### src/rtl/mem_arbiter.sv
// mem_arbiter: two-requester round-robin front end for a single-port
// word memory. One transaction is in flight at a time; reads return
// their data on a per-requester response channel, writes are silent.
//
// state | meaning
// ------+-------------------------------------------------------------
// IDLE  | waiting for a request; grants one requester combinationally
// ISSUE | single-cycle memory strobe from the captured request
// WAIT  | memory read latency cycle; read data registered at the edge
// RESP  | read response held on the granted channel until taken
module mem_arbiter #(
  parameter int ADDR_WIDTH = 12,
  parameter int DATA_WIDTH = 32
) (
  input  logic                  axis_aclk,
  input  logic                  axis_reset,

  input  logic                  rq0_tvalid,
  output logic                  rq0_tready,
  input  logic                  rq0_we,
  input  logic [ADDR_WIDTH-1:0] rq0_addr,
  input  logic [DATA_WIDTH-1:0] rq0_wdata,

  input  logic                  rq1_tvalid,
  output logic                  rq1_tready,
  input  logic                  rq1_we,
  input  logic [ADDR_WIDTH-1:0] rq1_addr,
  input  logic [DATA_WIDTH-1:0] rq1_wdata,

  output logic                  rs0_tvalid,
  input  logic                  rs0_tready,
  output logic [DATA_WIDTH-1:0] rs0_tdata,

  output logic                  rs1_tvalid,
  input  logic                  rs1_tready,
  output logic [DATA_WIDTH-1:0] rs1_tdata,

  output logic                  mem_wr_en,
  output logic                  mem_rd_en,
  output logic [ADDR_WIDTH-1:0] mem_addr,
  output logic [DATA_WIDTH-1:0] mem_wdata,
  input  logic [DATA_WIDTH-1:0] mem_rd_data,

  output logic                  busy
);

  typedef enum logic [1:0] {
    IDLE  = 2'd0,
    ISSUE = 2'd1,
    WAIT  = 2'd2,
    RESP  = 2'd3
  } state_t;

  state_t                state;
  state_t                state_nxt;

  // Index of the requester granted most recently; reset value makes
  // requester 0 win the first tie.
  logic                  last_grant;

  logic                  accept;
  logic                  grant_idx;

  logic                  cap_we;
  logic                  cap_idx;
  logic [ADDR_WIDTH-1:0] cap_addr;
  logic [DATA_WIDTH-1:0] cap_wdata;
  logic [DATA_WIDTH-1:0] rsp_data;

  logic                  rsp_taken;

  // Round-robin grant; ready is withheld while reset is sampled so that
  // nothing is accepted and the ready outputs read 0 during reset.
  always_comb begin
    accept     = 1'b0;
    grant_idx  = 1'b0;
    rq0_tready = 1'b0;
    rq1_tready = 1'b0;
    if (state == IDLE && !axis_reset) begin
      if (rq0_tvalid && rq1_tvalid) begin
        grant_idx = ~last_grant;
      end else if (rq1_tvalid) begin
        grant_idx = 1'b1;
      end else begin
        grant_idx = 1'b0;
      end
      accept     = rq0_tvalid | rq1_tvalid;
      rq0_tready = accept & ~grant_idx;
      rq1_tready = accept & grant_idx;
    end
  end

  // Response handshake on whichever channel owns the transaction.
  always_comb begin
    rsp_taken = 1'b0;
    if (state == RESP) begin
      rsp_taken = cap_idx ? rs1_tready : rs0_tready;
    end
  end

  // Next-state logic.
  always_comb begin
    state_nxt = state;
    case (state)
      IDLE: begin
        if (accept) begin
          state_nxt = ISSUE;
        end
      end
      ISSUE: begin
        state_nxt = cap_we ? IDLE : WAIT;
      end
      WAIT: begin
        state_nxt = RESP;
      end
      RESP: begin
        if (rsp_taken) begin
          state_nxt = IDLE;
        end
      end
      default: begin
        state_nxt = IDLE;
      end
    endcase
  end

  // State register; reset abandons any transaction in progress.
  always_ff @(posedge axis_aclk) begin
    if (axis_reset) begin
      state <= IDLE;
    end else begin
      state <= state_nxt;
    end
  end

  // Capture the granted request and advance the round-robin pointer only
  // when a request is actually accepted.
  always_ff @(posedge axis_aclk) begin
    if (axis_reset) begin
      last_grant <= 1'b1;
      cap_we     <= 1'b0;
      cap_idx    <= 1'b0;
      cap_addr   <= '0;
      cap_wdata  <= '0;
    end else if (accept) begin
      last_grant <= grant_idx;
      cap_idx    <= grant_idx;
      cap_we     <= grant_idx ? rq1_we    : rq0_we;
      cap_addr   <= grant_idx ? rq1_addr  : rq0_addr;
      cap_wdata  <= grant_idx ? rq1_wdata : rq0_wdata;
    end
  end

  // Register the memory read data at the end of the latency cycle.
  always_ff @(posedge axis_aclk) begin
    if (axis_reset) begin
      rsp_data <= '0;
    end else if (state == WAIT) begin
      rsp_data <= mem_rd_data;
    end
  end

  // Memory side: strobes, address and write data only during ISSUE so the
  // bus is quiet (all zero) at every other time.
  always_comb begin
    mem_wr_en = 1'b0;
    mem_rd_en = 1'b0;
    mem_addr  = '0;
    mem_wdata = '0;
    if (state == ISSUE) begin
      mem_wr_en = cap_we;
      mem_rd_en = ~cap_we;
      mem_addr  = cap_addr;
      if (cap_we) begin
        mem_wdata = cap_wdata;
      end
    end
  end

  // Response side: only the granted channel shows valid and data.
  always_comb begin
    rs0_tvalid = 1'b0;
    rs1_tvalid = 1'b0;
    rs0_tdata  = '0;
    rs1_tdata  = '0;
    if (state == RESP) begin
      if (cap_idx) begin
        rs1_tvalid = 1'b1;
        rs1_tdata  = rsp_data;
      end else begin
        rs0_tvalid = 1'b1;
        rs0_tdata  = rsp_data;
      end
    end
  end

  // Busy whenever a transaction is in flight.
  always_comb begin
    busy = (state != IDLE);
  end

endmodule

### config.mk
export PLATFORM = asap7
export DESIGN_NAME = mem_arbiter
export DESIGN_NICKNAME = d
export VERILOG_FILES = /design/src/rtl/mem_arbiter.sv
export SDC_FILE = /design/constraint.sdc
export NUM_CORES = 1
export LEC_CHECK = 0
export CAP_MARGIN = 25
export CORE_UTILIZATION = 45
export CORNER = TC
export CTS_CLUSTER_DIAMETER = 30
export DETAILED_ROUTE_END_ITERATION = 10
export DONT_BUFFER_PORTS = 1
export SLEW_MARGIN = 10
export SYNTH_ARGS = -nofsm -noshare
export SYNTH_HDL_FRONTEND = slang
export SYNTH_SLANG_ARGS = --single-unit
### constraint.sdc
# times in ps, capacitances in fF
create_clock -name axis_aclk -period 247 [get_ports axis_aclk]
set_clock_uncertainty 10 [all_clocks]
set_input_delay 24.7 -clock axis_aclk [delete_from_list [all_inputs] [get_ports axis_aclk]]
set_output_delay 24.7 -clock axis_aclk [all_outputs]
set_load 10 [all_outputs]
==> qor.yml, run 1 <==
setup_path:
  cpLargestDelayFamily: "buffers and inverters"
  cp_num_buf_inv: 3
  cp_slowest_cell: "DFFHQNx1"
  worstPathRequired_ps: 212
  cp_common_cell: "BUFx6f"
  rrSetupSlack_ps: -19
  cp-end-kind: "primary output"
  arrival_ps: 273
  crit_type: "reg2out"
  critical_path.max_stage_delay_ps: 59
  cp_cell_sequence: "BUFx3, OR3x2, BUFx6f, NOR2x1, BUFx6f"
  startpoint_type: "flop"
  crit_fanout: 8
power_and_ir_drop:
  powerDensity_nw_per_um2: 13680
  switching_power_uw: 540.7
  clock_power_share_pct: 18.0
  peakVddDrop_mv: 4.779
  leakagePower_nw: 126.8
  swShare_pct: 35.58
  power.share.sequential_pct: 40.1
  p_int_uw: 978.8
  p_total_mw: 1.520
  combPwrFrac_pct: 41.9
global_route:
  grt_pass1_vias: 5795
  grt_max_degree: 48
  grt_usage_pct: 10.64
  grt_pass1_wl_um: 2746
  overflow: 0
status:
  status: "complete, but fails checks"
  violations: "setup timing"
clocking:
  path_clk_slew_ps: 25
  worstSkewPairLatency_ps: 63
  clk_path_buf_depth: 2
  cts_buffers: 9
  cts_max_level: 3
  clock-sinks: 81
  root_buffer: "BUFx4"
  cts_tree: "done"
route:
  routed_wl_um: 2120
  wl_per_cell_um: 2.141
  drc: 0
  ant_nets: 0
  via_per_inst: 6.788
  first_iter_violations: 160
  dr.pass1.iters: 4
  vias: 6720
synthesis:
  ys_warn_count: 1
  yosysTopAreaCellShare_pct: 35.22
  syn_nets: 651
  postSynthAreaPerCell_sq_um: 0.1282
  ys_seq_area_share_pct: 35.22
  synth_area_leader_cell: "DFFHQNx1"
  synthTopCellsByArea: "DFFHQNx1 35%, NOR2x1 14%, OA211x2 14%, OAI21x1 8.2%, AOI21x1 8.0%"
  synthCells: 523
  ys_ff_latch: 81
  synth_cell_types: 17
  synth_area_sq_um: 67.07
layout:
  nets: 1025
  synthToLayoutAreaGrowth_pct: 65.63
  fill_cells: 559
  drive_above_1_share_pct: 62.97
  mostFrequentLayoutCells: "276 x BUFx2, 121 x BUFx6f, 81 x DFFHQNx1"
  final_common_cell: "BUFx2"
  regArea_sq_um: 23.62
  antenna-diode-count: 0
  multi_input_area_sq_um: 40.58
hold_path:
  hp-class: "in2reg"
sta:
  min_period_ps: 307.4
  setup_tns_ps: -6442
  hold_violations: 0
  final.period_utilization_pct: 124.4
  rsz0062_at_grt: "true"
  setup_slack_ps: -60.36
  drv_slew: 0
  slew_headroom_pct: 47.26
  holdWs_ps: 2.335
  setup_viol: 161
  tightest_slew_ps: 168.8
  max_freq_ghz: 3.254
flow_run:
  cap_violations: 0
die:
  core_area_sq_um: 144.3
  die_area_sq_um: 201.9
  pin_count: 243
  start_util_pct: 46.46
  die_h_um: 14.21
  die_x_um: 14.21
  rows: 44
placement:
  io_buffers: 0
  dp.final_hpwl_um: 1216
  place.gp.congestion: 0.5517
[sequential cells by signal (all words and copies together) (netlist names)]
name        flops
cap_wdata      32
state           2
rsp_data       32
cap_addr       12
cap_we          1
last_grant      1
cap_idx         1
[Yosys cell counts]
cell      number
NOR2x1       109
DFFHQNx1      81
OA211x2       79
OR3x1         50
OAI21x1       47
AOI21x1       46
BUFx2         41
NAND2x1       35
INVx1          9
BUFx3          8
BUFx6f         6
AND2x2         3
BUFx4f         3
AO21x1         2
NAND2x2        2
AND3x1         1
NOR3x2         1
[layout make-up]
cell class	instances	area share, %
tap	88	2.310
timing repair buffer	421	37.73
sequential	81	21.26
inverter	9	0.4069
multi-input combinational	375	36.53
clock buffer	16	1.759
[worst min-delay path, delay by kind of cell]
family | cells | cell delay (ps)
AO/OA/AOI/OAI | 3 | 49
buffers and inverters | 1 | 18
[through the flow]
step	cell area (sq um)	utilization, %	std cells	worst slack [ps]
after floorplan	68.12	-	523	-16.63
after global placement	83.18	57.63	679	2.006
after detailed placement	83.18	57.63	679	-0.3951
after CTS	98.82	68.46	851	-58.80
after global routing	111.1	76.96	990	-72.19
final	111.1	76.96	990	-60.36
[routing by layer]
metal  track usage, %  up-vias  routed length (um)
M7                  0        -                   0
M6                  0        0                   0
M5              4.790        0                 134
M4              5.012      156                 256
M3              20.98      544                1059
M2              21.33     3463                 670
M1                  -     2557                   -
[power by group through the flow]
stage               combinational (mW)  clock [mW]  sequential (mW)
finish                           0.637       0.274            0.609
global route                     0.659       0.288            0.614
CTS                              0.569       0.276            0.603
detailed placement               0.442           0            0.618
global placement                 0.437           0            0.617
floorplan                        0.403           0            0.608
[cells by family after synthesis]
group / count (synthesis) / synth area share, %
compound gates: 174 / 30.17
buf+inv: 67 / 7.913
flops: 81 / 35.22
simple gates: 201 / 26.70
[what timing repair did]
action | CTS | global route
gates cloned | 5 | 9
hold endpoints to repair | 81 | 69
hold buffers | 143 | 130
setup buffers | 10 | 2
setup endpoints to repair | 116 | 172
resized for setup | 47 | 47
pin swaps | 24 | 34
[path summary, 6_finish.rpt]
| path | start | to | cells after the start |
|---|---|---|---|
| min reg2reg | cap_wdata[29] | cap_wdata[29] | 2 |
| min | rq1_wdata[31] | cap_wdata[31] | 4 |
| max reg2reg | state[1] | cap_wdata[20] | 8 |
| max | state[1] | rs0_tdata[14] | 5 |
Power figures use the tool's default switching activity.
==> run 2, diff against run 1 <==
--- a/config.mk
+++ b/config.mk
@@ -5,12 +5,13 @@
 export SDC_FILE = /design/constraint.sdc
 export NUM_CORES = 1
 export LEC_CHECK = 0
+export BUFFER_PORTS_ARGS = -buffer_cell BUFx2_ASAP7_75t_R
 export CAP_MARGIN = 25
 export CORE_UTILIZATION = 45
 export CORNER = TC
 export CTS_CLUSTER_DIAMETER = 30
 export DETAILED_ROUTE_END_ITERATION = 10
-export DONT_BUFFER_PORTS = 1
+export PLACE_DENSITY = 0.77
 export SLEW_MARGIN = 10
 export SYNTH_ARGS = -nofsm -noshare
 export SYNTH_HDL_FRONTEND = slang
==> run 2 against run 1 <==
  * The flow still finishes with violations (setup timing)
  * Routed wire length up 16%
  * Critical path depth unchanged
  * Flip-flop and latch count unchanged
  * Largest power group unchanged
  * Count of clock-buffer cells in the layout down 2
  * First-iteration DRC count up 43%
  * Power up 6.1%
  * Non-clock buffer count up 65
  * Combinational power up 10%
  * Sequential power up 2%
==> qor.yml, run 2 (same netlist as run 1, synthesis figures left out) <==
status:
  status: "complete, but fails checks"
  violations: "setup timing"
placement:
  io_buffers: 242  # +242
  place.gp.congestion: 0.5874  # +6.5%
  dp.final_hpwl_um: 1345  # +11%
  dp.cells: 830  # +22%
layout:
  fill_cells: 513  # -8.2%
  synthToLayoutAreaGrowth_pct: 80.09
  fin_util_pct: 83.68  # +6.7 points
  mostFrequentLayoutCells: "310 x BUFx2, 134 x BUFx6f, 81 x DFFHQNx1"
  antenna-diode-count: 0  # unchanged
  nets: 1090  # +6.3%
  stdcell_count: 1055  # +6.6%
  drive_above_1_share_pct: 68.25  # +5.3 points
  reg.largest.list: "cap_wdata x32, rsp_data x32, cap_addr x12"
  final_common_cell: "BUFx2"
setup_path:
  crit_fanout: 8  # unchanged
  startpoint_type: "flop"
  cp-end-kind: "primary output"
  crit_type: "reg2out"
  worstPathRequired_ps: 212  # about the same
  arrival_ps: 278  # +6 ps
clocking:
  clock-sinks: 81  # unchanged
  clk_path_buf_depth: 2  # unchanged
  root_buffer: "BUFx4"
  cts_max_level: 3  # unchanged
  worstSkewPairLatency_ps: 65  # +2 ps
  cts_tree: "done"
  path_clk_slew_ps: 25  # about the same
  cts_buffers: 9  # unchanged
die:
  die_h_um: 14.21  # unchanged
  pin_count: 243  # unchanged
  start_util_pct: 46.46  # unchanged
  die_x_um: 14.21  # unchanged
  core_area_sq_um: 144.3  # unchanged
  die_area_sq_um: 201.9  # unchanged
  rows: 44  # unchanged
sta:
  hold_violations: 0  # unchanged
  drv_slew: 0  # unchanged
  slew_headroom_pct: 59.86  # +13 points
  final.period_utilization_pct: 126.7  # +2.2 points
  setup_slack_ps: -65.90  # -5.547 ps
  tightest_slew_ps: 128.5  # -40.32 ps
  setup_viol: 162  # +0.62%
  holdWs_ps: 2.446  # +0.1114 ps
  max_freq_ghz: 3.196  # -1.8%
  min_period_ps: 312.9  # +5.547 ps
  rsz0062_at_grt: "true"
route:
  drc: 0  # unchanged
  routed_wl_um: 2458  # +16%
  ant_nets: 0  # unchanged
  wl_per_cell_um: 2.330  # +8.8%
  first_iter_violations: 229  # +43%
  vias: 7232  # +7.6%
  via_per_inst: 6.855  # +0.99%
  dr.pass1.iters: 4  # unchanged
flow_run:
  cap_violations: 0  # unchanged
global_route:
  grt_pass1_vias: 7103  # +23%
  grt.m3_usage_pct: 32.07  # +11 points
  grt_usage_pct: 14.43  # +3.8 points
  overflow: 0  # unchanged
  grt.busiest_layer: "M3"
  grt_max_degree: 47  # -2.1%
  grt_pass1_wl_um: 3633  # +32%
  gr-usage-m2_pct: 26.74  # +5.4 points
  use_m4_pct: 6.476  # +1.5 points
power_and_ir_drop:
  p_total_mw: 1.612  # +6.1%
  powerDensity_nw_per_um2: 13350  # -2.4%
  peakVddDrop_mv: 4.696  # -1.7%
  leakagePower_nw: 144.1  # +14%
hold_path:
  hp-class: "in2reg"
[run 2: changes by cell type in the layout (fill, tap and decap cells not counted), moves of 6 or more]
cell / before / now
BUFx2: 276 / 310
NOR2x1: 70 / 46
NOR2x2: 39 / 63
BUFx6f: 121 / 134
BUFx12f: 10 / 21
BUFx3: 13 / 19
[run 2: area by class of cell]
class,count,area (sq um),area share (%)
clock inverter,2,0.1750,0.1449
multi-input combinational,375,42.11,34.86
clock buffer,14,1.910,1.581
sequential,81,23.62,19.56
tap,88,2.566,2.125
inverter,9,0.5103,0.4225
timing repair buffer,486,49.89,41.31
[run 2: where the power goes]
group / internal, mW / total, mW / switching, mW
logic: 0.351 / 0.701 / 0.350
registers: 0.523 / 0.621 / 0.0988
clock network: 0.151 / 0.289 / 0.138
[run 2: worst max-delay path, stage by stage, from the launching register on]
cell	delay (ps)
DFFHQNx1	61
BUFx6f	26
OR3x2	45
BUFx4f	35
NOR2x1	18
BUFx6f	25
[run 2: stage by stage]
stage	TNS, ps	instance area, sq um	worst slack [ps]
global placement	-194.7	87.20	-6.719
finish	-8408	120.8	-65.90
CTS	-7877	117.6	-63.64
detailed placement	-468.6	87.20	-9.298
floorplan	-1409	68.12	-16.63
global route	-9736	120.8	-75.19
[run 2: final timing paths]
path / start / to / slack, ps / cells past startpoint
setup reg to reg: state[1] / cap_wdata[2] / -40 / 10
hold / removal: rq1_wdata[29] / cap_wdata[29] / 2 / 4
hold reg to reg: cap_wdata[10] / cap_wdata[10] / 63 / 2
setup / recovery: state[1] / rs0_tdata[31] / -66 / 5
[run 2: what timing repair did]
| action | CTS | global route |
|---|---|---|
| hold buffers | 165 | 15 |
| gates resized for setup | 458 | 29 |
| setup buffers | 11 | 3 |
| endpoints found under the hold margin | 78 | 15 |
| cloned | 12 | 4 |
| pin swaps | 30 | 14 |
| setup endpoints to repair | 157 | 163 |
[run 2: metal layers]
metal	routed length [um]	vias up	part of all wire, %
M2	736	3773	30
M6	0	0	0
M7	0	-	0
M1	-	2688	-
M5	122	0	5.0
M4	336	121	14
M3	1263	650	51
==> run 3, diff against run 2 <==
--- a/config.mk
+++ b/config.mk
@@ -5,13 +5,14 @@
 export SDC_FILE = /design/constraint.sdc
 export NUM_CORES = 1
 export LEC_CHECK = 0
+export ABC_AREA = 1
 export BUFFER_PORTS_ARGS = -buffer_cell BUFx2_ASAP7_75t_R
 export CAP_MARGIN = 25
 export CORE_UTILIZATION = 45
 export CORNER = TC
 export CTS_CLUSTER_DIAMETER = 30
 export DETAILED_ROUTE_END_ITERATION = 10
-export PLACE_DENSITY = 0.77
+export PLACE_DENSITY = 0.75
 export SLEW_MARGIN = 10
 export SYNTH_ARGS = -nofsm -noshare
 export SYNTH_HDL_FRONTEND = slang
==> run 3 against run 2 <==
  * The flow still finishes with violations (setup timing)
  * Final cell count grew 13%
  * Highest routed layer unchanged
  * Critical endpoint is now rs1_tdata[17]
  * Sequential power fell by 3.2%
  * Largest cell class is now multi-input gates
  * First-iteration DRC count is 33% lower
  * Worst hold slack worse by 1.1 ps
  * Cell area is 22% higher
  * Synthesized area up 14%
==> qor.yml, run 3 <==
status:
  status: "complete, but fails checks"
  violations: "setup timing"
setup_path:
  worstPathRequired_ps: 212  # about the same
  crit_type: "reg2out"
  cp-end-kind: "primary output"
  arrival_ps: 290  # +12 ps
  startpoint_type: "flop"
  rrSetupSlack_ps: -53  # -13 ps
  crit_fanout: 7  # -1
global_route:
  grt_pass1_vias: 7278  # +2.5%
  use_m4_pct: 4.175  # -2.3 points
  grt_pass1_wl_um: 3811  # +4.9%
  overflow: 0  # unchanged
  grt_max_degree: 46  # -2.1%
  grt.busiest_layer: "M2"
  grt_usage_pct: 13.12  # -1.3 points
  gr-usage-m2_pct: 27.58  # +0.83 points
  grt.m3_usage_pct: 27.03  # -5.0 points
sta:
  final.period_utilization_pct: 131.4  # +4.8 points
  setup_slack_ps: -77.66  # -11.76 ps
  tightest_slew_ps: 145.1  # +16.68 ps
  setup_viol: 183  # +13%
  slew_headroom_pct: 54.65  # -5.2 points
  min_period_ps: 324.7  # +11.76 ps
  max_freq_ghz: 3.080  # -3.6%
  hold_violations: 0  # unchanged
  drv_slew: 0  # unchanged
  rsz0062_at_grt: "true"
  holdWs_ps: 1.391  # -1.055 ps
synthesis:
  synthTopCellsByArea: "DFFHQNx1 31%, NOR2x1 23%, AOI211x1 10%, NAND3x1 9.4%, AOI21x1 7.5%"
  synth_area_leader_cell: "DFFHQNx1"
  synth_area_sq_um: 76.46  # +14%
  ys_warn_count: 1  # unchanged
  synthTopCellsByCount: "201 x NOR2x1, 81 x DFFHQNx1, 49 x AOI21x1"
  ys_seq_area_share_pct: 30.89  # -4.3 points
  synth_cell_types: 25  # +8
  yosysMostFrequentCell: "NOR2x1"
  synthCells: 572  # +9.4%
  yosysTopAreaCellShare_pct: 30.89  # -4.3 points
  synth_ff_type: "DFFHQNx1"
  ys_ff_latch: 81  # unchanged
  postSynthAreaPerCell_sq_um: 0.1337  # +4.2%
  syn_nets: 700  # +7.5%
  synth-async-reset-ratio_pct: 0  # unchanged
die:
  rows: 47  # +6.8%
  start_util_pct: 46.49  # about the same
  die_x_um: 15.03  # +5.8%
  die_h_um: 15.03  # +5.8%
  pin_count: 243  # unchanged
  core_area_sq_um: 164.5  # +14%
  die_area_sq_um: 226.0  # +12%
power_and_ir_drop:
  clock_power_share_pct: 18.9  # +1.0 points
  powerDensity_nw_per_um2: 11320  # -15%
  swShare_pct: 39.50  # +3.1 points
  peakVddDrop_mv: 5.787  # +23%
  leakagePower_nw: 160.1  # +11%
  p_int_mw: 1.008  # -1.7%
  combPwrFrac_pct: 45.1  # +1.6 points
  switching_power_uw: 658.4  # +12%
  power.share.sequential_pct: 36.1  # -2.4 points
clocking:
  clock-sinks: 81  # unchanged
  clk_path_buf_depth: 2  # unchanged
  root_buffer: "BUFx4"
  cts_max_level: 3  # unchanged
  cts_buffers: 9  # unchanged
  path_clk_slew_ps: 26  # about the same
  worstSkewPairLatency_ps: 66  # +2 ps
  cts_tree: "done"
hold_path:
  hp-class: "in2reg"
route:
  routed_wl_um: 2977  # +21%
  wl_per_cell_um: 2.493  # +7.0%
  first_iter_violations: 153  # -33%
  via_per_inst: 6.715  # -2.0%
  ant_nets: 0  # unchanged
  drc: 0  # unchanged
  dr.pass1.iters: 4  # unchanged
  vias: 8018  # +11%
layout:
  regArea_sq_um: 23.63  # about the same
  antenna-diode-count: 0  # unchanged
  reg.largest.list: "cap_wdata x32, rsp_data x32, cap_addr x12"
  mostFrequentLayoutCells: "376 x BUFx2, 127 x BUFx6f, 111 x NOR2x2"
  fill_cells: 469  # -8.6%
  drive_above_1_share_pct: 71.27  # +3.0 points
  final_common_cell: "BUFx2"
  nets: 1223  # +12%
  multi_input_area_sq_um: 59.21  # +41%
  synthToLayoutAreaGrowth_pct: 92.62
placement:
  io_buffers: 242  # unchanged
  dp.final_hpwl_um: 1495  # +11%
  place.gp.congestion: 0.5698  # -3.0%
  place_ws_ps: -7.628  # +1.670 ps
flow_run:
  cap_violations: 0  # unchanged
==> run 3: timing repair <==
action / CTS / global route
setup buffers: 4 / 25
pin swaps: 1 / 75
endpoints found under the setup margin: 148 / 159
endpoints found under the hold margin: 80 / 33
hold buffers: 183 / 66
cloned: 1 / 13
resized for setup: 352 / 124
==> run 3: kinds of logic (layout without fill, tap and decap cells) <==
| family | after synthesis | after routing | synth area share [%] |
|---|---|---|---|
| compound gates | 131 | 131 | 23.40 |
| simple gates | 293 | 293 | 38.63 |
| flops | 81 | 81 | 30.89 |
| buf+inv | 67 | 595 | 7.075 |
==> run 3: routing by layer <==
layer	routed length [um]	part of all wire, %	vias to the layer above
M1	-	-	2922
M2	950	32	4250
M3	1567	53	701
M4	303	10	145
M5	155	5.2	0
M6	0	0	0
M7	0	0	-
==> run 3: worst paths after layout <==
path | cells past startpoint | to | start
max | 7 | rs1_tdata[17] | state[1]
min | 5 | state[0] | rs0_tready
max reg2reg | 10 | cap_addr[9] | state[1]
min reg2reg | 2 | last_grant | last_grant
==> run 3: worst max-delay path, stage by stage, from the launching register on <==
cell      delay (ps)
DFFHQNx2          71
INVx2             16
NAND2x2           20
NOR2x2            19
INVx5             20
BUFx24            31
NOR2x2            12
BUFx6f            26
==> run 3: per-stage QoR <==
step | TNS [ps] | cells | power, mW | instance area (sq um) | utilization [%]
final | -9760 | 1194 | 1.667 | 147.3 | 89.55
after global routing | -11326 | 1194 | 1.702 | 147.3 | 89.55
after CTS | -7317 | 1095 | 1.477 | 129.3 | 78.60
after detailed placement | -292.9 | 891 | 1.092 | 103.4 | 62.86
after global placement | -129.5 | 891 | 1.084 | 103.4 | 62.86
after floorplan | -2287 | 572 | 0.9930 | 83.66 | -
==> run 3: power by group through the flow <==
stage,clock [mW],combinational [mW],sequential [mW]
floorplan,0,0.392,0.601
global placement,0,0.478,0.605
detailed placement,0,0.484,0.608
CTS,0.311,0.575,0.591
global route,0.326,0.773,0.604
finish,0.314,0.751,0.601
==> run 3: cell type report <==
cell class	instances	area share, %
clock buffers	13	1.336
flip-flops and latches	81	16.05
well taps	94	1.861
inverters	13	0.5841
multi-input cells	424	40.20
repair buffers	566	39.77
clock inverters	3	0.1980
